The PDK used here is IHP SG13G2 with a modified .lib file: the timing, capacitance and power values were changed, while the .lef, .gds and wire RC files are unchanged. All results below are for the modified .lib, and differ from what the original PDK gives.

--- src/rtl/video_timing_gen_pkg.sv ---
// video_timing_pkg: shared raster timing types, mode presets and total-length helper.
// Contents:
//   axis_timing_t  - active/front-porch/sync/back-porch lengths of one raster axis
//   video_mode_t   - horizontal + vertical axis timing of a progressive mode
//   Mode*          - preset modes (640x480@60, 800x600@60, 1280x720@60)
//   axis_total()   - total axis length (active + porches + sync)
package video_timing_pkg;

    typedef struct packed {
        int unsigned active;
        int unsigned fp;
        int unsigned sync;
        int unsigned bp;
    } axis_timing_t;

    typedef struct packed {
        axis_timing_t h;
        axis_timing_t v;
    } video_mode_t;

    localparam video_mode_t Mode640x480p60 = '{
        h: '{active: 640, fp: 16, sync: 96, bp: 48},
        v: '{active: 480, fp: 10, sync: 2, bp: 33}
    };

    localparam video_mode_t Mode800x600p60 = '{
        h: '{active: 800, fp: 40, sync: 128, bp: 88},
        v: '{active: 600, fp: 1, sync: 4, bp: 23}
    };

    localparam video_mode_t Mode1280x720p60 = '{
        h: '{active: 1280, fp: 110, sync: 40, bp: 220},
        v: '{active: 720, fp: 5, sync: 5, bp: 20}
    };

    function automatic int unsigned axis_total(axis_timing_t t);
        return t.active + t.fp + t.sync + t.bp;
    endfunction

endpackage

--- src/rtl/video_timing_gen_if.sv ---
// video_timing_gen_if: control inputs and raster outputs of the timing generator.
// Modports:
//   master - the generator: takes en/resync/line_sel, drives sync, vde, coordinates,
//            frame/line markers, line_match and frame_count
//   slave  - a downstream consumer / controller (mirror image of master)
interface video_timing_gen_if #(
    parameter int unsigned CW  = 12,
    parameter int unsigned FCW = 16
) ();
    logic           en;
    logic           resync;
    logic [CW-1:0]  line_sel;
    logic           hsync;
    logic           vsync;
    logic           vde;
    logic [CW-1:0]  x;
    logic [CW-1:0]  y;
    logic           start_of_frame;
    logic           end_of_line;
    logic           end_of_frame;
    logic           line_match;
    logic [FCW-1:0] frame_count;

    modport master (
        input  en, resync, line_sel,
        output hsync, vsync, vde, x, y, start_of_frame, end_of_line, end_of_frame,
               line_match, frame_count
    );

    modport slave (
        output en, resync, line_sel,
        input  hsync, vsync, vde, x, y, start_of_frame, end_of_line, end_of_frame,
               line_match, frame_count
    );
endinterface

--- src/rtl/video_timing_gen_axis_counter.sv ---
// timing_axis_counter: wrapping position counter for one raster axis.
// Ports:
//   clk, reset_n - clock, asynchronous active-low reset
//   clear_i      - synchronous load of 0, dominates inc_i
//   inc_i        - advance by one, wrapping from Total-1 to 0
//   count_o      - current position
//   wrap_o       - high while count_o == Total-1 (next increment wraps)
module timing_axis_counter #(
    parameter int unsigned Total = 800,
    parameter int unsigned Width = 12
) (
    input  logic             clk,
    input  logic             reset_n,
    input  logic             clear_i,
    input  logic             inc_i,
    output logic [Width-1:0] count_o,
    output logic             wrap_o
);
    localparam logic [Width-1:0] Last = Width'(Total - 1);

    logic [Width-1:0] count_d, count_q;

    assign wrap_o  = (count_q == Last);
    assign count_o = count_q;

    always_comb begin
        count_d = count_q;
        if (clear_i) begin
            count_d = '0;
        end else if (inc_i) begin
            count_d = wrap_o ? '0 : count_q + 1'b1;
        end
    end

    always_ff @(posedge clk or negedge reset_n) begin
        if (!reset_n) begin
            count_q <= '0;
        end else begin
            count_q <= count_d;
        end
    end
endmodule

--- src/rtl/video_timing_gen.sv ---
// video_timing_gen: parametrised progressive raster timing generator.
// Ports:
//   clk     - pixel clock
//   reset_n - asynchronous active-low reset
//   vid     - video_timing_gen_if.master: en/resync/line_sel in; hsync, vsync, vde, x, y,
//             start_of_frame, end_of_line, end_of_frame, line_match, frame_count out
// Every output is registered; position P appears one enabled edge after the counters hold P.
module video_timing_gen
    import video_timing_pkg::*;
#(
    parameter int unsigned H_ACTIVE  = Mode640x480p60.h.active,
    parameter int unsigned H_FP      = Mode640x480p60.h.fp,
    parameter int unsigned H_SYNC    = Mode640x480p60.h.sync,
    parameter int unsigned H_BP      = Mode640x480p60.h.bp,
    parameter int unsigned V_ACTIVE  = Mode640x480p60.v.active,
    parameter int unsigned V_FP      = Mode640x480p60.v.fp,
    parameter int unsigned V_SYNC    = Mode640x480p60.v.sync,
    parameter int unsigned V_BP      = Mode640x480p60.v.bp,
    parameter bit          HSYNC_POL = 1'b0,
    parameter bit          VSYNC_POL = 1'b0,
    parameter int unsigned CW        = 12,
    parameter int unsigned FCW       = 16
) (
    input  logic                clk,
    input  logic                reset_n,
    video_timing_gen_if.master  vid
);
    localparam axis_timing_t HCfg = '{active: H_ACTIVE, fp: H_FP, sync: H_SYNC, bp: H_BP};
    localparam axis_timing_t VCfg = '{active: V_ACTIVE, fp: V_FP, sync: V_SYNC, bp: V_BP};
    localparam int unsigned  H_TOTAL  = axis_total(HCfg);
    localparam int unsigned  V_TOTAL  = axis_total(VCfg);
    localparam int unsigned  MaxTotal = (H_TOTAL > V_TOTAL) ? H_TOTAL : V_TOTAL;

    localparam bit CwOk    = (CW >= 32) || ((64'd1 << CW) > 64'(MaxTotal - 1));
    localparam bit ParamOk = (H_ACTIVE >= 1) && (H_FP >= 1) && (H_SYNC >= 1) && (H_BP >= 1) &&
                             (V_ACTIVE >= 1) && (V_FP >= 1) && (V_SYNC >= 1) && (V_BP >= 1);

    if (!CwOk || !ParamOk) begin : g_param_check
        $error("video_timing_gen: bad timing parameters or CW too narrow");
    end

    localparam logic [CW-1:0] HActive  = CW'(H_ACTIVE);
    localparam logic [CW-1:0] VActive  = CW'(V_ACTIVE);
    localparam logic [CW-1:0] HsStart  = CW'(H_ACTIVE + H_FP);
    localparam logic [CW-1:0] HsEnd    = CW'(H_ACTIVE + H_FP + H_SYNC);
    localparam logic [CW-1:0] VsStart  = CW'(V_ACTIVE + V_FP);
    localparam logic [CW-1:0] VsEnd    = CW'(V_ACTIVE + V_FP + V_SYNC);

    typedef struct packed {
        logic          hsync;
        logic          vsync;
        logic          vde;
        logic          sof;
        logic          eol;
        logic          eof;
        logic          lm;
        logic [CW-1:0] x;
        logic [CW-1:0] y;
    } out_t;

    localparam out_t OutReset = '{
        hsync: ~HSYNC_POL, vsync: ~VSYNC_POL, vde: 1'b0, sof: 1'b0, eol: 1'b0, eof: 1'b0,
        lm: 1'b0, x: '0, y: '0
    };

    logic [CW-1:0]  h, v;
    logic           h_wrap, v_wrap;
    out_t           dec;
    out_t           out_d, out_q;
    logic [FCW-1:0] frame_count_d, frame_count_q;

    timing_axis_counter #(
        .Total (H_TOTAL),
        .Width (CW)
    ) u_h_cnt (
        .clk     (clk),
        .reset_n (reset_n),
        .clear_i (vid.resync),
        .inc_i   (vid.en),
        .count_o (h),
        .wrap_o  (h_wrap)
    );

    timing_axis_counter #(
        .Total (V_TOTAL),
        .Width (CW)
    ) u_v_cnt (
        .clk     (clk),
        .reset_n (reset_n),
        .clear_i (vid.resync),
        .inc_i   (vid.en & h_wrap),
        .count_o (v),
        .wrap_o  (v_wrap)
    );

    // Decode of the current counter position; captured into out_q on an enabled edge.
    always_comb begin
        dec       = OutReset;
        dec.x     = h;
        dec.y     = v;
        dec.vde   = (h < HActive) && (v < VActive);
        dec.hsync = ((h >= HsStart) && (h < HsEnd)) ? HSYNC_POL : ~HSYNC_POL;
        dec.vsync = ((v >= VsStart) && (v < VsEnd)) ? VSYNC_POL : ~VSYNC_POL;
        dec.sof   = (h == '0) && (v == '0);
        dec.eol   = h_wrap;
        dec.eof   = h_wrap && v_wrap;
        // v never reaches line_sel >= V_TOTAL, so such a setting silently never fires.
        dec.lm    = (h == HActive) && (v == vid.line_sel);
    end

    always_comb begin
        out_d         = out_q;
        frame_count_d = frame_count_q;
        if (vid.resync) begin
            out_d = OutReset;
        end else if (vid.en) begin
            out_d = dec;
            if (h_wrap && v_wrap) begin
                frame_count_d = frame_count_q + 1'b1;
            end
        end
    end

    always_ff @(posedge clk or negedge reset_n) begin
        if (!reset_n) begin
            out_q         <= OutReset;
            frame_count_q <= '0;
        end else begin
            out_q         <= out_d;
            frame_count_q <= frame_count_d;
        end
    end

    assign vid.hsync          = out_q.hsync;
    assign vid.vsync          = out_q.vsync;
    assign vid.vde            = out_q.vde;
    assign vid.x              = out_q.x;
    assign vid.y              = out_q.y;
    assign vid.start_of_frame = out_q.sof;
    assign vid.end_of_line    = out_q.eol;
    assign vid.end_of_frame   = out_q.eof;
    assign vid.line_match     = out_q.lm;
    assign vid.frame_count    = frame_count_q;
endmodule
--- src/flat_wrapper.sv ---
// flat-port wrapper written by rule: the top's interface ports become plain ports
module video_timing_gen_flat import video_timing_pkg::*;
#(
    parameter int unsigned H_ACTIVE  = Mode640x480p60.h.active,
    parameter int unsigned H_FP      = Mode640x480p60.h.fp,
    parameter int unsigned H_SYNC    = Mode640x480p60.h.sync,
    parameter int unsigned H_BP      = Mode640x480p60.h.bp,
    parameter int unsigned V_ACTIVE  = Mode640x480p60.v.active,
    parameter int unsigned V_FP      = Mode640x480p60.v.fp,
    parameter int unsigned V_SYNC    = Mode640x480p60.v.sync,
    parameter int unsigned V_BP      = Mode640x480p60.v.bp,
    parameter bit          HSYNC_POL = 1'b0,
    parameter bit          VSYNC_POL = 1'b0,
    parameter int unsigned CW        = 12,
    parameter int unsigned FCW       = 16
)
  (clk, reset_n, vid_en, vid_resync, vid_line_sel, vid_hsync, vid_vsync, vid_vde, vid_x, vid_y, vid_start_of_frame, vid_end_of_line, vid_end_of_frame, vid_line_match, vid_frame_count);
  video_timing_gen_if #(.CW(CW), .FCW(FCW)) vid_i ();
  input  logic clk;
  input  logic reset_n;
  input wire logic [$bits(vid_i.en)-1:0] vid_en;
  input wire logic [$bits(vid_i.resync)-1:0] vid_resync;
  input wire logic [$bits(vid_i.line_sel)-1:0] vid_line_sel;
  output wire logic [$bits(vid_i.hsync)-1:0] vid_hsync;
  output wire logic [$bits(vid_i.vsync)-1:0] vid_vsync;
  output wire logic [$bits(vid_i.vde)-1:0] vid_vde;
  output wire logic [$bits(vid_i.x)-1:0] vid_x;
  output wire logic [$bits(vid_i.y)-1:0] vid_y;
  output wire logic [$bits(vid_i.start_of_frame)-1:0] vid_start_of_frame;
  output wire logic [$bits(vid_i.end_of_line)-1:0] vid_end_of_line;
  output wire logic [$bits(vid_i.end_of_frame)-1:0] vid_end_of_frame;
  output wire logic [$bits(vid_i.line_match)-1:0] vid_line_match;
  output wire logic [$bits(vid_i.frame_count)-1:0] vid_frame_count;
  assign vid_i.en = vid_en;
  assign vid_i.resync = vid_resync;
  assign vid_i.line_sel = vid_line_sel;
  assign vid_hsync = vid_i.hsync;
  assign vid_vsync = vid_i.vsync;
  assign vid_vde = vid_i.vde;
  assign vid_x = vid_i.x;
  assign vid_y = vid_i.y;
  assign vid_start_of_frame = vid_i.start_of_frame;
  assign vid_end_of_line = vid_i.end_of_line;
  assign vid_end_of_frame = vid_i.end_of_frame;
  assign vid_line_match = vid_i.line_match;
  assign vid_frame_count = vid_i.frame_count;
  video_timing_gen #(.H_ACTIVE(H_ACTIVE), .H_FP(H_FP), .H_SYNC(H_SYNC), .H_BP(H_BP), .V_ACTIVE(V_ACTIVE), .V_FP(V_FP), .V_SYNC(V_SYNC), .V_BP(V_BP), .HSYNC_POL(HSYNC_POL), .VSYNC_POL(VSYNC_POL), .CW(CW), .FCW(FCW)) u_core (.clk(clk), .reset_n(reset_n), .vid(vid_i));
endmodule
--- config.mk ---
export PLATFORM = ihp-sg13g2
export DESIGN_NAME = video_timing_gen_flat
export DESIGN_NICKNAME = d
export VERILOG_FILES = /design/src/rtl/video_timing_gen_pkg.sv /design/src/rtl/video_timing_gen_if.sv /design/src/rtl/video_timing_gen_axis_counter.sv /design/src/rtl/video_timing_gen.sv /design/src/flat_wrapper.sv
export SDC_FILE = /design/constraint.sdc
export NUM_CORES = 1
export LEC_CHECK = 0
export ABC_AREA = 1
export BUFFER_PORTS_ARGS = -buffer_cell sg13g2_buf_1
export CAP_MARGIN = 25
export CORE_MARGIN = 24
export CORE_UTILIZATION = 45
export DETAILED_ROUTE_END_ITERATION = 8
export LIB_FILES = /design/modified/sg13g2_stdcell_typ_1p20V_25C.lib
export PLACE_DENSITY = 0.7
export SYNTH_ARGS = -nofsm -noshare
export SYNTH_HDL_FRONTEND = slang
export SYNTH_SLANG_ARGS = --single-unit
--- constraint.sdc ---
create_clock -name clk -period 2 [get_ports clk]
set_clock_uncertainty 0.15 [all_clocks]
set_input_delay 0 -clock clk [delete_from_list [all_inputs] [get_ports clk]]
set_output_delay 0 -clock clk [all_outputs]
set_load 0.005 [all_outputs]
--- ihp-sg13g2_excerpts/config.mk ---
# Some lines of ihp-sg13g2/config.mk
# A value set with ?= is a default, which the design's own settings replace.
export DONT_USE_CELLS += \
sg13g2_lgcp_1 \
sg13g2_sighold \
sg13g2_slgcp_1 \
sg13g2_dfrbp_2
export CORE_MARGIN ?= 17.5
export PLACE_DENSITY ?= 0.65
export MIN_ROUTING_LAYER    ?= Metal2
export MAX_ROUTING_LAYER    ?= Metal5
--- ihp-sg13g2_excerpts/tech.lef ---
# Some lines of ihp-sg13g2/lef/sg13g2_tech.lef
LAYER Metal2
  TYPE ROUTING ;
  DIRECTION VERTICAL ;
  PITCH 0.48 ;
  WIDTH 0.20 ;
END Metal2
LAYER Metal3
  TYPE ROUTING ;
  DIRECTION HORIZONTAL ;
  PITCH 0.42 ;
  WIDTH 0.20 ;
END Metal3
LAYER Metal4
  TYPE ROUTING ;
  DIRECTION VERTICAL ;
  PITCH 0.48 ;
  WIDTH 0.20 ;
END Metal4
LAYER Metal5
  TYPE ROUTING ;
  DIRECTION HORIZONTAL ;
  PITCH 0.42 ;
  WIDTH 0.20 ;
END Metal5
# Some lines of ihp-sg13g2/lef/sg13g2_stdcell.lef
SITE CoreSite
  CLASS CORE ;
  SIZE 0.48 BY 3.78 ;
END CoreSite
--- ihp-sg13g2_excerpts/setRC.tcl ---
# Some lines of ihp-sg13g2/setRC.tcl
# kohm/um and pF/um, for estimates until the routed wires are extracted.
set_layer_rc -layer Metal2 -resistance 2.53519E-03 -capacitance 1.69121E-04
set_layer_rc -layer Metal3 -resistance 1.54329E-03 -capacitance 1.82832E-04
set_layer_rc -layer Metal4 -resistance 6.31424E-04 -capacitance 1.66454E-04
set_layer_rc -layer Metal5 -resistance 6.84051E-04 -capacitance 8.57431E-05
set_wire_rc -signal -resistance 2.07259E-03 -capacitance 1.73072E-04
set_wire_rc -clock -resistance 2.48603E-03 -capacitance 1.44812E-04
--- ihp-sg13g2_excerpts/modified/cells.lib ---
/* modified .lib: these are not the original PDK's values */
/* Excerpt of the modified library that the flow read. Cells: for some kinds of gate, the type with
   the most total area after synthesis of run 1. It also covers part of the worst setup path after
   synthesis of run 1. Some of that path's arcs have their delay table, with only the index points
   near the path's slews and loads. Where several tables fit an arc's edges, the slowest sets its
   delay; tables that set no delay on this path are left out. Further tables are examples, with
   their first few index points only. Other cells, attributes and tables are omitted. */
/* /design/modified/sg13g2_stdcell_typ_1p20V_25C.lib (modified) */
library (sg13g2_stdcell_typ_1p20V_25C) {
  delay_model : table_lookup;
  capacitive_load_unit (1,pf);
  leakage_power_unit : "1pW";
  time_unit : "1ns";
  voltage_unit : "1V";
  nom_voltage : 1.2;
  power_lut_template (POWER_7x7ds1) {
    variable_1 : input_transition_time;
    variable_2 : total_output_net_capacitance;
  }
  lu_table_template (TIMING_DELAY_7x7ds1) {
    variable_1 : input_net_transition;
    variable_2 : total_output_net_capacitance;
  }
  power_lut_template (passive_POWER_7x1ds1) {
    variable_1 : input_transition_time;
  }
  cell (sg13g2_a22oi_1) {
    area : 10.8486;
    cell_leakage_power : 163.861;
    pin (Y) {
      direction : "output";
      function : "!((A1*A2)+(B1*B2))";
      timing () {
        related_pin : "A1";
        timing_sense : negative_unate;
        timing_type : combinational;
        cell_rise (TIMING_DELAY_7x7ds1) {
          index_1 ("0.0186, 0.0966, 0.174");
          index_2 ("0.001, 0.0234");
          values ( \
            "0.0708386, 0.24307", \
            "0.107457, 0.286701", \
            "0.129232, 0.323018" \
          );
        }
      }
    }
    pin (A1) {
      direction : "input";
      capacitance : 0.00310361;
    }
    pin (A2) {
      direction : "input";
      capacitance : 0.00309569;
    }
    pin (B1) {
      direction : "input";
      capacitance : 0.00303787;
    }
    pin (B2) {
      direction : "input";
      capacitance : 0.00301539;
    }
  }
  cell (sg13g2_and3_1) {
    area : 12.7008;
    cell_leakage_power : 177.461;
    pin (X) {
      direction : "output";
      function : "(A*B*C)";
      timing () {
        related_pin : "A";
        timing_sense : positive_unate;
        timing_type : combinational;
        cell_rise (TIMING_DELAY_7x7ds1) {
          index_1 ("0.0186, 0.0966");
          index_2 ("0.001, 0.0234");
          values ( \
            "0.113275, 0.20854", \
            "0.153342, 0.249251" \
          );
        }
      }
    }
    pin (A) {
      direction : "input";
      capacitance : 0.00347394;
    }
    pin (B) {
      direction : "input";
      capacitance : 0.00344474;
    }
    pin (C) {
      direction : "input";
      capacitance : 0.0034558;
    }
  }
  cell (sg13g2_buf_1) {
    area : 7.2576;
    cell_leakage_power : 102.595;
    pin (X) {
      direction : "output";
      function : "A";
      timing () {
        related_pin : "A";
        timing_sense : positive_unate;
        timing_type : combinational;
        cell_rise (TIMING_DELAY_7x7ds1) {
          index_1 ("0.0186, 0.0966, 0.174");
          index_2 ("0.001, 0.0234, 0.039");
          values ( \
            "0.053677, 0.12454, 0.171602", \
            "0.0896122, 0.161166, 0.208305", \
            "0.112091, 0.184441, 0.23149" \
          );
        }
      }
    }
    pin (A) {
      direction : "input";
      capacitance : 0.00296504;
    }
  }
  cell (sg13g2_dfrbpq_1) {
    area : 48.9888;
    cell_leakage_power : 423.728;
    pin (Q) {
      direction : "output";
      function : "IQ";
      timing () {
        related_pin : "CLK";
        timing_sense : non_unate;
        timing_type : rising_edge;
        cell_rise (TIMING_DELAY_7x7ds1) {
          index_1 ("0.0186, 0.0966");
          index_2 ("0.0234, 0.039, 0.0648");
          values ( \
            "0.17946, 0.214546, 0.272761", \
            "0.210359, 0.245539, 0.303463" \
          );
        }
      }
    }
    pin (CLK) {
      direction : "input";
      capacitance : 0.00315744;
      internal_power () {
        rise_power (passive_POWER_7x1ds1) {
          index_1 ("0.0186, 0.0966");
          values ( \
            "0.0130352, 0.0125794" \
          );
        }
      }
    }
    pin (D) {
      direction : "input";
      capacitance : 0.00161837;
    }
    pin (RESET_B) {
      direction : "input";
      capacitance : 0.00579879;
    }
    ff (IQ,IQN) {
      clear : "RESET_B'";
      clocked_on : "CLK";
      next_state : "D";
    }
  }
  cell (sg13g2_inv_1) {
    area : 5.4432;
    cell_leakage_power : 97.655;
    pin (Y) {
      direction : "output";
      function : "!(A)";
      timing () {
        related_pin : "A";
        timing_sense : negative_unate;
        timing_type : combinational;
        cell_fall (TIMING_DELAY_7x7ds1) {
          index_1 ("0.0186, 0.0966");
          index_2 ("0.001, 0.0234");
          values ( \
            "0.0174977, 0.0634904", \
            "0.0349221, 0.103708" \
          );
        }
      }
      internal_power () {
        related_pin : "A";
        rise_power (POWER_7x7ds1) {
          index_1 ("0.0186, 0.0966, 0.174");
          index_2 ("0.001, 0.0234, 0.039");
          values ( \
            "0.00151837, 0.00195253, 0.00194656", \
            "0.00151792, 0.00171085, 0.00178751", \
            "0.0017014, 0.00165515, 0.00170146" \
          );
        }
      }
    }
    pin (A) {
      direction : "input";
      capacitance : 0.00421515;
    }
  }
  cell (sg13g2_nand2_1) {
    area : 7.2576;
    cell_leakage_power : 129.993;
    pin (Y) {
      direction : "output";
      function : "!(A*B)";
    }
    pin (A) {
      direction : "input";
      capacitance : 0.00288593;
    }
    pin (B) {
      direction : "input";
      capacitance : 0.00297812;
    }
  }
  cell (sg13g2_nand2_2) {
    area : 10.8864;
    pin (Y) {
      direction : "output";
      function : "!(A*B)";
      timing () {
        related_pin : "B";
        timing_sense : negative_unate;
        timing_type : combinational;
        cell_fall (TIMING_DELAY_7x7ds1) {
          index_1 ("0.0186, 0.0966, 0.174");
          index_2 ("0.001, 0.0468");
          values ( \
            "0.0496389, 0.197114", \
            "0.0848861, 0.251826", \
            "0.104675, 0.29852" \
          );
        }
      }
    }
    pin (A) {
      direction : "input";
      capacitance : 0.00559162;
    }
    pin (B) {
      direction : "input";
      capacitance : 0.00571313;
    }
  }
  cell (sg13g2_nor2_1) {
    area : 7.2576;
    cell_leakage_power : 101.167;
    pin (Y) {
      direction : "output";
      function : "!(A+B)";
      timing () {
        related_pin : "A";
        timing_sense : negative_unate;
        timing_type : combinational;
        cell_rise (TIMING_DELAY_7x7ds1) {
          index_1 ("0.0186, 0.0966");
          index_2 ("0.001, 0.0234, 0.039");
          values ( \
            "0.0327194, 0.134875, 0.204903", \
            "0.0511763, 0.159151, 0.229414" \
          );
        }
      }
      timing () {
        related_pin : "B";
        timing_sense : negative_unate;
        timing_type : combinational;
        cell_rise (TIMING_DELAY_7x7ds1) {
          index_1 ("0.0966, 0.174, 0.3294");
          index_2 ("0.001, 0.0234, 0.039");
          values ( \
            "0.0454883, 0.158487, 0.228837", \
            "0.0551259, 0.18443, 0.255785", \
            "0.0682785, 0.229995, 0.308727" \
          );
        }
      }
      internal_power () {
        related_pin : "B";
        rise_power (POWER_7x7ds1) {
          index_1 ("0.0186, 0.0966");
          index_2 ("0.001, 0.0234, 0.039");
          values ( \
            "0.00266232, 0.00316028, 0.00316326", \
            "0.00256289, 0.00285839, 0.00290072" \
          );
        }
      }
    }
    pin (A) {
      direction : "input";
      capacitance : 0.00419614;
    }
    pin (B) {
      direction : "input";
      capacitance : 0.0040283;
    }
  }
  cell (sg13g2_nor2_2) {
    area : 10.8864;
    pin (Y) {
      direction : "output";
      function : "!(A+B)";
      timing () {
        related_pin : "B";
        timing_sense : negative_unate;
        timing_type : combinational;
        cell_rise (TIMING_DELAY_7x7ds1) {
          index_1 ("0.0186, 0.0966, 0.174");
          index_2 ("0.001, 0.0234");
          values ( \
            "0.0242275, 0.0774674", \
            "0.0402362, 0.103929", \
            "0.0484739, 0.126058" \
          );
        }
      }
    }
    pin (A) {
      direction : "input";
      capacitance : 0.00800858;
    }
    pin (B) {
      direction : "input";
      capacitance : 0.00773396;
    }
  }
  cell (sg13g2_o21ai_1) {
    area : 9.072;
    cell_leakage_power : 201.358;
    pin (Y) {
      direction : "output";
      function : "!((A1+A2)*B1)";
      timing () {
        related_pin : "A1";
        timing_sense : negative_unate;
        timing_type : combinational;
        cell_rise (TIMING_DELAY_7x7ds1) {
          index_1 ("0.0186, 0.0966");
          index_2 ("0.001, 0.0234");
          values ( \
            "0.0554784, 0.18561", \
            "0.0791391, 0.212507" \
          );
        }
      }
    }
    pin (A1) {
      direction : "input";
      capacitance : 0.00482132;
    }
    pin (A2) {
      direction : "input";
      capacitance : 0.00477706;
    }
    pin (B1) {
      direction : "input";
      capacitance : 0.00458977;
    }
  }
  cell (sg13g2_or3_1) {
    area : 12.7008;
    cell_leakage_power : 135.335;
    pin (X) {
      direction : "output";
      function : "(A+B+C)";
      timing () {
        related_pin : "A";
        timing_sense : positive_unate;
        timing_type : combinational;
        cell_rise (TIMING_DELAY_7x7ds1) {
          index_1 ("0.0186, 0.0966");
          index_2 ("0.001, 0.0234");
          values ( \
            "0.0516451, 0.105758", \
            "0.0843536, 0.138782" \
          );
        }
      }
    }
    pin (A) {
      direction : "input";
      capacitance : 0.00345033;
    }
    pin (B) {
      direction : "input";
      capacitance : 0.00336175;
    }
    pin (C) {
      direction : "input";
      capacitance : 0.0031961;
    }
  }
  cell (sg13g2_xnor2_1) {
    area : 14.5152;
    cell_leakage_power : 239.563;
    pin (Y) {
      direction : "output";
      function : "!(A^B)";
      timing () {
        related_pin : "B";
        timing_sense : positive_unate;
        timing_type : combinational;
        when : "A";
        cell_rise (TIMING_DELAY_7x7ds1) {
          index_1 ("0.0186, 0.0966, 0.174");
          index_2 ("0.001, 0.0234");
          values ( \
            "0.0850899, 0.16862", \
            "0.125414, 0.210828", \
            "0.152099, 0.23863" \
          );
        }
      }
    }
    pin (A) {
      direction : "input";
      capacitance : 0.00562179;
    }
    pin (B) {
      direction : "input";
      capacitance : 0.00508831;
    }
  }
}
# results with the modified .lib
* Use of the excerpt's cells after synthesis of run 1 *
cells by type
  cell type                      count  total area (µm²)
  dfrbpq_1                       71     3478.2
  inv_1                          97     528.0
  nor2_1                         53     384.7
  nand2_1                        35     254.0
  o21ai_1                        23     208.7
  a22oi_1                        18     195.3
  xnor2_1                        11     159.7
  nor2_2                         6      65.3
  buf_1                          8      58.1
  nand2_2                        5      54.4
  and3_1                         2      25.4
  or3_1                          2      25.4
  types not in the excerpt (15)  96     985.2
  all cells                      427    6422.3

* Worst setup path after synthesis of run 1, arc by arc *
No wires, ideal clock.

launch
  path type = reg-to-reg
  launch clock arrival = 0.0000 ns

arc by arc
  cell type  arc     edges       input transition (ns)  load (pF)  cell delay (ns)  arrival at the output (ns)
  dfrbpq_1   CLK->Q  rise->rise  0.0000                 0.0303     0.1876           0.1876
  nand2_1    B->Y    rise->fall  0.1060                 0.0157     0.1953           0.3829
  nor2_1     B->Y    fall->rise  0.1569                 0.0029     0.0638           0.4467
  nand2_1    A->Y    rise->fall  0.0530                 0.0042     0.0813           0.5280
  nor2_1     A->Y    fall->rise  0.0631                 0.0091     0.0815           0.6096
  nand2_2    B->Y    rise->fall  0.0754                 0.0320     0.1849           0.7945
  nor4_2     D->Y    fall->rise  0.1821                 0.0192     0.1726           0.9670
  nand2_2    A->Y    rise->fall  0.1823                 0.0200     0.1812           1.1483
  nor2_2     B->Y    fall->rise  0.1419                 0.0051     0.0582           1.2065
  xnor2_1    B->Y    rise->rise  0.0472                 0.0043     0.1123           1.3188
  inv_1      A->Y    rise->fall  0.0874                 0.0016     0.0347           1.3535

at the end point
  arrival = 1.3535 ns
  required time = 1.7540 ns
  path slack = 0.4005 ns

# results with the modified .lib
==> out/metrics.csv, run 1 <==
stage,metric,value,unit
outcome,status,"finished, violations left",
outcome,violations,"negative hold slack, max-fanout violations",
finish,drive_gt1_frac,0.0864,
routing,metal3RoutedLength,6.02,mm
sta,fin_ws,0.154,ns
clock_network,h-tree-depth,4,
sta,finalSetupTns,0,ns
worst_hold_path,hold_start,vid_line_sel[4],
routing,vias,3119,
floorplanning,start_util,0.476,
sta,hold_ws,-0.0298,ns
floorplanning,rows,30,
synth,netlist_instances,427,
floorplanning,io_pins,63,
setup_path,cp_max_fo,8,
pwr,p_sw_frac,0.145,
floorplanning,die_h,167,um
setup_path,crit_start,u_core.u_v_cnt.count_o[2],
pwr,p_clk_frac,0.350,
global_route,grt-ovfl-total,0,
finish,final_core_util,0.567,
clock_network,root_buffer,buf_4,
clock_network,clock-sinks,71,
pwr,pwr-share-comb,0.036,
setup_path,crit_arrival,2.01,ns
finish,fill_cells,781,
sta,maxSlewViolCount,0,
synth,ys_types,27,
synth,synth.avg_cell_area,15.0,sq um
sta,finalHoldViolCount,1,
run,cap_violations,0,
clock_network,cts_tree,done,
pwr,switchingPower,0.535,mW
pwr,leakagePower,428,nW
clock_network,cts_buffers,17,
placed_design,place_hpwl,10.1,mm
sta,grt_setup_unrepaired,false,
floorplanning,nWellTaps,0,
global_route,grt_pass1_wl,19.8,mm
pwr,p_int,3.17,mW
global_route,antenna_found_initial,0,
setup_path,reg2reg_depth,10,
setup_path,r2r_slack,0.15,ns
routing,finalWirelength,12.8,mm
synth,yosysWarnings,1,
worst_hold_path,holdPathStages,6,
global_route,track_usage,0.0622,
placed_design,gp_congestion,0.495,
sta,period_minus_slack,1.85,ns
setup_path,path_class,register to register,
setup_path,setup.worst_path.start_class,register,
clock_network,cts_max_path_buffers,2,
finish,area_growth,19.2,%
sta,drv_fanout,1,
floorplanning,dieWidth,167,um
routing,wl_metal4,362,um
worst_hold_path,min_to,u_core.vid.line_match,
setup_path,r2r-start,u_core.u_v_cnt.count_o[2],
routing,postRouteAntennaNets,0,
sta,setup_viol,0,
routing,vias_per_cell,5.73,
pwr,p_per_area,484,mW/mm^2
synth,synth_top_area_share,0.542,
sta,relSlewSlack,0.886,
global_route,grt_max_degree,17,
global_route,grt_pass1_vias,3186,
routing,wl_metal2,6.39,mm
synth,synth_area_leaders,"dfrbpq_1, inv_1, nor2_1",
placed_design,portBuffers,62,
sta,max_slew.worst_pin.slew,0.287,ns
synth,syn_nets,443,
worst_hold_path,hp-class,primary input to register,
floorplanning,die_area,0.0280,sq mm
sta,fin_crit_sh,0.923,
sta,fmax,0.542,GHz
setup_path,end_kind,register,
routing,drc,0,
finish,nNetsFinal,553,
clock_network,post_cts_resized,0,
synth,yosys.area.top_type,dfrbpq_1,
pwr,ir_drop,0.00560,V
routing,first_iter_violations,199,
finish,multi_input_area,0.00231,sq mm
clock_network,clk_latency,0.41,ns
placed_design,post-place-ws,0.176,ns
finish,diodes,0,
floorplanning,core,0.0135,sq mm
setup_path,r2r-end,u_core.vid.frame_count[12],
setup_path,required,2.17,ns
synth,synth_seq_cells,71,
synth,syn_area,0.00642,sq mm
routing,first_pass_iters,4,
finish,seqCellArea,0.00348,sq mm
synth,seq_area_frac_synth,0.542,
routing,wl_per_cell,23.5,um
pwr,seqPwrFrac,0.615,
clock_network,clk_pin_slew,0.04,ns
## kinds of logic (layout without fill, tap and decap cells)
| kind of cell | count (synthesis) | after routing | share of synthesized area |
|---|---|---|---|
| AND/OR/NAND/NOR | 169 | 169 | 0.229 |
| buffers and inverters | 111 | 228 | 0.0992 |
| flip-flops | 71 | 71 | 0.542 |
| AO/OA/AOI/OAI | 57 | 57 | 0.0875 |
| XOR/XNOR | 19 | 19 | 0.0429 |
## layout by cell type (no fill, tap or decap), types with 6 or more instances in the layout
| cell | count |
|---|---|
| inv_1 | 97 |
| buf_1 | 87 |
| dfrbpq_1 | 71 |
| nor2_1 | 53 |
| nand2_1 | 35 |
| nor3_1 | 32 |
| o21ai_1 | 23 |
| a22oi_1 | 18 |
| buf_8 | 16 |
| a21oi_1 | 13 |
| nor4_1 | 12 |
| xnor2_1 | 11 |
| dlygate4sd3_1 | 11 |
| buf_2 | 10 |
| nor2b_1 | 8 |
| xor2_1 | 8 |
| nor2_2 | 6 |
## how the worst max path moves through the flow
stage / endpoint / slack (ns) / cells past startpoint
after floorplan: u_core.vid.frame_count[12] / 0.40 / 10
after global routing: u_core.vid.frame_count[14] / 0.01 / 10
after CTS: u_core.vid.line_match / 0.04 / 8
after global placement: u_core.vid.frame_count[12] / 0.26 / 10
after detailed placement: u_core.vid.frame_count[14] / 0.18 / 10
final: u_core.vid.frame_count[12] / 0.15 / 10
## flip-flops by register name, indices dropped and copies added (netlist names), 12 cells and up
signal / cells
u_core.u_h_cnt.count_o: 12
u_core.u_v_cnt.count_o: 12
u_core.vid.frame_count: 16
u_core.vid.x: 12
u_core.vid.y: 12
## final cells by class
| class | count | area share |
|---|---|---|
| clock buffer | 26 | 0.0618 |
| sequential | 71 | 0.454 |
| multi-input combinational | 245 | 0.301 |
| timing repair buffer | 99 | 0.107 |
| inverter | 103 | 0.0756 |
## critical path, cell delays in order, from the launching register on
cell	delay [ns]
dfrbpq_1	0.23
nand2_1	0.24
nor2_1	0.07
nand2_1	0.09
nor2_1	0.09
nand2_2	0.23
nor4_2	0.22
nand2_2	0.21
nor2_2	0.07
xnor2_1	0.12
inv_1	0.04
## stage by stage
stage	total power [mW]	hold slack (ns)	std cells	cell area [sq um]
floorplan	2.36	-0.0714	427	6420
global placement	2.42	0.0620	507	7010
detailed placement	2.42	0.0660	507	7010
CTS	3.72	0.0843	542	7630
global route	3.80	-0.00482	544	7660
finish	3.71	-0.0298	544	7660
## timing repair
item | CTS | global route
endpoints found under the hold margin | 31 | 1
setup buffers | 0 | 0
hold buffers | 9 | 3
endpoints found under the setup margin | 0 | 1
## cell usage after synthesis
library cell / n
xor2_1: 8
nand2_2: 5
o21ai_1: 23
nand2b_1: 1
nor3_2: 1
nor2_1: 53
nor2_2: 6
inv_2: 4
nand2_1: 35
and3_1: 2
inv_4: 2
nor3_1: 32
or3_1: 2
nor4_1: 12
a21oi_1: 13
inv_1: 97
dfrbpq_1: 71
and2_1: 1
a221oi_1: 1
a21o_1: 2
nand3_1: 5
nor2b_1: 8
nor4_2: 2
a22oi_1: 18
xnor2_1: 11
nand4_1: 4
buf_1: 8
## per-layer routing
layer   vias up  GRT usage  share of wire
Metal2     1412      0.147           0.50
Metal5        -          0              0
Metal1     1646          -              -
Metal4        0          0          0.028
Metal3       61      0.106           0.47
## power groups by stage
stage	logic, mW	registers (mW)	clock network (mW)
final	0.132	2.28	1.30
after global routing	0.144	2.28	1.38
after CTS	0.129	2.28	1.31
after detailed placement	0.117	2.30	0
after global placement	0.116	2.30	0
after floorplan	0.0553	2.30	0
Note: power is estimated with default switching activity, not from simulation.
==> run 2: changes to the inputs <==
--- a/config.mk
+++ b/config.mk
@@ -13,6 +13,7 @@
 export DETAILED_ROUTE_END_ITERATION = 8
 export LIB_FILES = /design/modified/sg13g2_stdcell_typ_1p20V_25C.lib
 export PLACE_DENSITY = 0.7
+export REMOVE_ABC_BUFFERS = 1
 export SYNTH_ARGS = -nofsm -noshare
 export SYNTH_HDL_FRONTEND = slang
 export SYNTH_SLANG_ARGS = --single-unit
# results with the modified .lib
==> run 2 against run 1 <==
The run ends with max-fanout violations unresolved. Register-to-register slack improved by 0.04 ns. Clock power barely moved. Combinational power rose by 5%. Die area did not move. Clock-buffer cell count did not move. Final cell count rose by 0.18%. Flip-flop and latch count did not move. Sequential power barely moved. Critical path type unchanged. Largest cell class unchanged.
==> out/metrics.csv, run 2 (same netlist as run 1, synthesis figures left out) <==
stage,metric,value,unit,change
sta,setup_viol,0,,unchanged
finish,nNetsFinal,554,,was 553
routing,first_iter_violations,197,,was 199
clock_network,cts_max_path_buffers,2,,unchanged
floorplanning,core,0.0135,sq mm,unchanged
finish,instances_no_fill,545,,was 544
sta,period_minus_slack,1.80,ns,was 1.85 ns
finish,area_growth,20.1,%,was 19.2%
finish,largest_reg_flops,16,,unchanged
clock_network,cts_buffers,17,,unchanged
clock_network,clk_latency,0.42,ns,was 0.41 ns
placed_design,portBuffers,62,,unchanged
setup_path,required,2.17,ns,about the same
sta,drv_fanout,1,,unchanged
floorplanning,io_pins,63,,unchanged
sta,maxSlewViolCount,0,,unchanged
routing,first_pass_iters,4,,unchanged
clock_network,postCtsSetupRepairBufs,0,,unchanged
sta,relSlewSlack,0.879,,was 0.886
global_route,grt-ovfl-total,0,,unchanged
clock_network,h-tree-depth,4,,unchanged
sta,fin_crit_sh,0.902,,was 0.923
setup_path,end_kind,register,,unchanged
setup_path,crit_arrival,1.98,ns,was 2.01 ns
routing,postRouteAntennaNets,0,,unchanged
floorplanning,dieWidth,167,um,unchanged
outcome,violations,max-fanout violations,,"was negative hold slack, max-fanout violations"
sta,fmax,0.554,GHz,was 0.542 GHz
clock_network,clock-sinks,71,,unchanged
routing,vias,3113,,was 3119
global_route,grt_max_degree,17,,unchanged
pwr,p_per_area,482,mW/mm^2,was 484 mW/mm^2
global_route,track_usage,0.0643,,was 0.0622
finish,drive_gt1_frac,0.0899,,was 0.0864
placed_design,dp_cells,503,,was 507
routing,finalWirelength,12.9,mm,was 12.8 mm
clock_network,cts_tree,done,,unchanged
setup_path,path_class,register to register,,unchanged
pwr,leakagePower,430,nW,was 428 nW
routing,wl_per_cell,23.7,um,was 23.5 um
sta,max_slew.worst_pin.slew,0.302,ns,was 0.287 ns
floorplanning,die_h,167,um,unchanged
clock_network,clk_pin_slew,0.04,ns,about the same
placed_design,place_hpwl,10.1,mm,about the same
global_route,antenna_found_initial,0,,unchanged
floorplanning,start_util,0.476,,unchanged
clock_network,root_buffer,buf_4,,unchanged
routing,drc,0,,unchanged
sta,finalHoldViolCount,0,,was 1
pwr,ir_drop,0.00595,V,was 0.00560 V
routing,vias_per_cell,5.71,,was 5.73
run,cap_violations,0,,unchanged
global_route,grt_pass1_wl,20.5,mm,was 19.8 mm
finish,diodes,0,,unchanged
setup_path,cp_max_fo,8,,unchanged
floorplanning,nWellTaps,0,,unchanged
sta,grt_setup_unrepaired,false,,unchanged
worst_hold_path,hp-class,primary input to register,,unchanged
floorplanning,rows,30,,unchanged
setup_path,setup.worst_path.start_class,register,,unchanged
sta,finalSetupTns,0,ns,unchanged
floorplanning,die_area,0.0280,sq mm,unchanged
global_route,grt_pass1_vias,3293,,was 3186
outcome,status,"finished, violations left",,unchanged
finish,final_cell_mix,"inv_1, buf_1, dfrbpq_1",,unchanged
finish,final_core_util,0.572,,was 0.567
finish,final_common_cell,inv_1,,unchanged
placed_design,gp_congestion,0.529,,was 0.495
==> run 2: critical path, stage by stage, from the launching register on <==
cell and delay (ns):
dfrbpq_1 0.24, nand2_2 0.19, nor2_1 0.07, nand2_1 0.09, nor2_1 0.10, nand2_2 0.24
nor4_2 0.20, nand2_2 0.21, nor4_2 0.13, nor2b_1 0.05, nor2b_1 0.04
==> run 2: area by class of cell <==
cell class	count	area [sq um]
fillers	761	5780
flip-flops and latches	71	3480
multi-input cells	245	2310
repair buffers	100	875
inverters	103	579
clock buffers	26	474
==> run 2: repair_timing <==
item | in CTS | in global routing
resized for setup | 0 | 1
endpoints found under the hold margin | 35 | 1
hold buffers | 13 | 4
endpoints found under the setup margin | 0 | 6
==> run 2: worst paths after layout <==
check,from,endpoint,slack (ns),depth (start not counted)
worst max register to register,u_core.u_v_cnt.count_o[2],u_core.vid.frame_count[14],0.20,10
worst min-delay path,vid_resync,u_core.u_h_cnt.count_o[1],0.12,3
min in group asynchronous,reset_n,u_core.vid.y[9],0.16,2
worst min register to register,u_core.vid.hsync,u_core.vid.hsync,0.12,2
worst max-delay path,u_core.u_v_cnt.count_o[2],u_core.vid.frame_count[14],0.20,10
max in group asynchronous,reset_n,u_core.u_v_cnt.count_o[1],0.91,4
==> run 2: per-stage QoR <==
step                area, sq um  setup slack (ns)  total power [mW]  hold WS (ns)
floorplan                  6360             0.401              2.35        -0.104
global route               7720            0.0178              3.82         0.129
detailed placement         6980             0.137              2.42        0.0633
global placement           6980             0.257              2.42        0.0630
CTS                        7660             0.109              3.74         0.106
finish                     7720             0.196              3.72         0.117
==> run 2: layer usage <==
layer	routed length, um	share of wire	GRT usage
Metal2	6270	0.48	0.149
Metal3	6270	0.48	0.112
Metal4	389	0.030	0
Metal5	0	0	0
==> run 2: power breakdown <==
part           total [mW]  switching, mW  internal, mW
clock                1.31          0.457         0.851
sequential           2.28        0.00813          2.27
combinational       0.139         0.0806        0.0580
==> run 3: changes to the inputs <==
--- a/config.mk
+++ b/config.mk
@@ -5,14 +5,13 @@
 export SDC_FILE = /design/constraint.sdc
 export NUM_CORES = 1
 export LEC_CHECK = 0
-export ABC_AREA = 1
 export BUFFER_PORTS_ARGS = -buffer_cell sg13g2_buf_1
 export CAP_MARGIN = 25
 export CORE_MARGIN = 24
 export CORE_UTILIZATION = 45
 export DETAILED_ROUTE_END_ITERATION = 8
 export LIB_FILES = /design/modified/sg13g2_stdcell_typ_1p20V_25C.lib
-export PLACE_DENSITY = 0.7
+export PLACE_DENSITY = 0.71
 export REMOVE_ABC_BUFFERS = 1
 export SYNTH_ARGS = -nofsm -noshare
 export SYNTH_HDL_FRONTEND = slang
# results with the modified .lib
==> run 3 against run 2 <==
The flow still finishes with violations (max-fanout violations). Worst hold slack lost 0.012 ns. Flip-flop and latch count unchanged. Non-clock buffer count is 6 higher. Design area down 3.3%. Worst setup slack better by 0.056 ns. Critical path depth down 4. Combinational power is essentially flat. Maximum frequency rose by 3.2%. Critical endpoint is now u_core.vid.frame_count[11]. Largest cell class unchanged. Highest routed layer unchanged.
==> out/metrics.csv, run 3 <==
stage,metric,value,unit,change
clock_network,clk_pin_slew,0.04,ns,about the same
routing,postRouteAntennaNets,0,,unchanged
setup_path,r2r-start,u_core.u_h_cnt.count_o[0],,was u_core.u_v_cnt.count_o[2]
finish,final_core_util,0.562,,was 0.572
pwr,ir_drop,0.00710,V,was 0.00595 V
synth,synth_top_area_share,0.560,,was 0.542
floorplanning,nWellTaps,0,,unchanged
routing,vias,2823,,was 3113
sta,finalHoldViolCount,0,,unchanged
floorplanning,rows,30,,unchanged
global_route,grt_max_degree,17,,unchanged
global_route,grt_pass1_wl,19.0,mm,was 20.5 mm
synth,seq_area_frac_synth,0.560,,was 0.542
sta,fmax,0.572,GHz,was 0.554 GHz
synth,ys_types,28,,was 27
synth,netlist_instances,354,,was 427
setup_path,cp_num_buf_inv,1,,was 0
floorplanning,start_util,0.468,,was 0.476
synth,synth_compound_area_frac,0.0537,,was 0.0875
clock_network,ctsHoldBuffers,11,,was 13
sta,relSlewSlack,0.860,,was 0.879
setup_path,reg2reg_depth,6,,was 10
synth,yosys.area_share.simple,0.250,,was 0.229
floorplanning,die_area,0.0274,sq mm,was 0.0280 sq mm
finish,area_growth,20.1,%,about the same
worst_hold_path,holdPathStages,1,,was 3
synth,synth_flop_cell,dfrbpq_1,,unchanged
sta,finalSetupTns,0,ns,unchanged
global_route,grt_util_metal3,0.104,,was 0.112
synth,synthXorXnorAreaFrac,0.112,,was 0.0429
global_route,track_usage,0.0631,,was 0.0643
floorplanning,dieWidth,166,um,was 167 um
sta,drv_fanout,1,,unchanged
synth,yosysWarnings,1,,unchanged
clock_network,cts_buffers,17,,unchanged
setup_path,required,2.16,ns,was 2.17 ns
placed_design,post-place-ws,0.257,ns,was 0.137 ns
sta,fin_ws,0.251,ns,was 0.196 ns
synth,synthMuxAreaShare,0,,unchanged
routing,wl_metal2,6.08,mm,was 6.27 mm
setup_path,setup.worst_path.start_class,register,,unchanged
global_route,grt_use_metal2,0.153,,was 0.149
sta,grt_setup_unrepaired,false,,unchanged
setup_path,path_class,register to register,,unchanged
global_route,busiest_layer,Metal2,,unchanged
placed_design,portBuffers,62,,unchanged
placed_design,place_hpwl,9.33,mm,was 10.1 mm
worst_hold_path,hp-class,register to register,,was primary input to register
finish,instances_no_fill,474,,was 545
synth,yosys.area.top_type,dfrbpq_1,,unchanged
global_route,use_metal4,0.000672,,was 0
worst_hold_path,hold_start,u_core.vid.frame_count[15],,was vid_resync
routing,wl_per_cell,25.6,um,was 23.7 um
worst_hold_path,min_to,u_core.vid.frame_count[15],,was u_core.u_h_cnt.count_o[1]
finish,postLayoutCellArea,0.00746,sq mm,was 0.00772 sq mm
placed_design,dp_cells,437,,was 503
synth,synth_area_leaders,"dfrbpq_1, nand2_1, xnor2_1",,"was dfrbpq_1, inv_1, nor2_1"
routing,drc,0,,unchanged
floorplanning,io_pins,63,,unchanged
synth,syn_area,0.00622,sq mm,was 0.00642 sq mm
finish,fill_cells,749,,was 761
run,cap_violations,0,,unchanged
routing,vias_per_cell,5.96,,was 5.71
clock_network,clk_latency,0.41,ns,was 0.42 ns
routing,finalWirelength,12.1,mm,was 12.9 mm
outcome,violations,max-fanout violations,,unchanged
synth,synth_common_cells,"nand2_1, dfrbpq_1, nor2_1",,"was inv_1, dfrbpq_1, nor2_1"
global_route,grt_pass1_vias,2953,,was 3293
clock_network,cts_max_path_buffers,2,,unchanged
setup_path,r2r_slack,0.25,ns,was 0.20 ns
sta,max_slew.worst_pin.slew,0.350,ns,was 0.302 ns
sta,setup_viol,0,,unchanged
clock_network,post_cts_resized,0,,unchanged
finish,nNetsFinal,483,,was 554
sta,fin_crit_sh,0.874,,was 0.902
routing,wl_metal4,451,um,was 389 um
placed_design,gp_congestion,0.514,,was 0.529
setup_path,cp_slowest_cell,nand3_1,,was dfrbpq_1
finish,drive_gt1_frac,0.0612,,was 0.0899
pwr,p_per_area,500,mW/mm^2,was 482 mW/mm^2
global_route,grt-ovfl-total,0,,unchanged
finish,final_common_cell,buf_1,,was inv_1
setup_path,slowest_delay,0.32,ns,was 0.24 ns
pwr,leakagePower,425,nW,was 430 nW
floorplanning,die_h,166,um,was 167 um
outcome,status,"finished, violations left",,unchanged
placed_design,placed_area,0.00681,sq mm,was 0.00698 sq mm
global_route,antenna_found_initial,0,,unchanged
clock_network,postCtsSetupRepairBufs,0,,unchanged
setup_path,cp_max_fo,7,,was 8
finish,diodes,0,,unchanged
setup_path,crit_arrival,1.91,ns,was 1.98 ns
clock_network,root_buffer,buf_4,,unchanged
finish,final_cell_mix,"buf_1, nand2_1, dfrbpq_1",,"was inv_1, buf_1, dfrbpq_1"
routing,first_iter_violations,126,,was 197
synth,synth.avg_cell_area,17.6,sq um,was 15.0 sq um
clock_network,clock-sinks,71,,unchanged
routing,first_pass_iters,4,,unchanged
setup_path,critical-path-top-delay-family,simple AND/OR/NAND/NOR gates,,unchanged
clock_network,h-tree-depth,4,,unchanged
setup_path,end_kind,register,,unchanged
setup_path,r2r-end,u_core.vid.frame_count[11],,was u_core.vid.frame_count[14]
sta,period_minus_slack,1.75,ns,was 1.80 ns
setup_path,crit_chain,nand3_1 -> or3_1 -> nor4_2 -> buf_1 -> nand4_1 -> xnor2_1,,was nand2_2 -> nor2_1 -> nand2_1 -> nor2_1 -> nand2_2 -> nor4_2 -> nand2_2 -> nor4_2 -> nor2b_1 -> nor2b_1
routing,metal3RoutedLength,5.60,mm,was 6.27 mm
synth,synth_comb_area_leader,simple AND/OR/NAND/NOR gates,,unchanged
finish,largest_reg_flops,16,,unchanged
sta,maxSlewViolCount,0,,unchanged
clock_network,cts_tree,done,,unchanged
synth,synth_seq_cells,71,,unchanged
floorplanning,core,0.0133,sq mm,was 0.0135 sq mm
synth,synthMostInstantiatedCell,nand2_1,,was inv_1
## run 3: cell count changes in the layout (fill, tap and decap cells not counted), sizes merged, moves of 7 or more
cell   change
nand2     +35
a22oi     -16
inv       -92
nor2      -30
buf       +11
nor3      -23
xnor2     +14
nand3      +8
a21oi     +13
xor2      +15
nand4     +11
nor2b      -7
o21ai     -19
## run 3: kinds of logic after synthesis
kind of cell,Yosys count
XOR/XNOR,48
flip-flops,71
buffers and inverters,23
AND/OR/NAND/NOR,177
AO/OA/AOI/OAI,35
## run 3: layout make-up
class,instances,area (sq um),share of cell area
inverters,11,59.9,0.00802
multi-input cells,260,2580,0.346
repair buffers,106,871,0.117
clock buffers,26,474,0.0634
flip-flops and latches,71,3480,0.466
## run 3: per-layer routing
| layer | share of wire | vias up |
|---|---|---|
| Metal1 | - | 1489 |
| Metal2 | 0.50 | 1261 |
| Metal3 | 0.46 | 73 |
| Metal4 | 0.037 | 0 |
| Metal5 | 0 | - |
## run 3: how the worst max path moves through the flow
stage,from,to,slack [ns],cells past startpoint
floorplan,u_core.u_h_cnt.count_o[0],u_core.vid.frame_count[7],0.44,5
global placement,u_core.u_v_cnt.count_o[2],u_core.vid.frame_count[15],0.32,6
detailed placement,u_core.u_v_cnt.count_o[3],u_core.vid.frame_count[11],0.26,6
CTS,u_core.u_v_cnt.count_o[3],u_core.vid.frame_count[11],0.25,6
global route,u_core.u_h_cnt.count_o[0],u_core.vid.frame_count[11],0.07,6
finish,u_core.u_h_cnt.count_o[0],u_core.vid.frame_count[11],0.25,6
## run 3: power by group
| part | switching [mW] | total, mW | internal (mW) |
|---|---|---|---|
| Combinational | 0.0810 | 0.139 | 0.0576 |
| Clock | 0.444 | 1.29 | 0.850 |
| Sequential | 0.0129 | 2.30 | 2.29 |
## run 3: metrics by stage
step,total power [mW],hold WS [ns]
2_1_floorplan,2.37,-0.106
3_3_place_gp,2.45,0.0652
3_5_place_dp,2.45,0.0653
4_1_cts,3.76,0.110
5_1_grt,3.83,0.128
6_report,3.73,0.105
## run 3: worst register-to-register path: stages (launching register included)
cell and delay (ns):
dfrbpq_1 0.20, nand3_1 0.32, or3_1 0.19, nor4_2 0.23, buf_1 0.16, nand4_1 0.22
xnor2_1 0.17
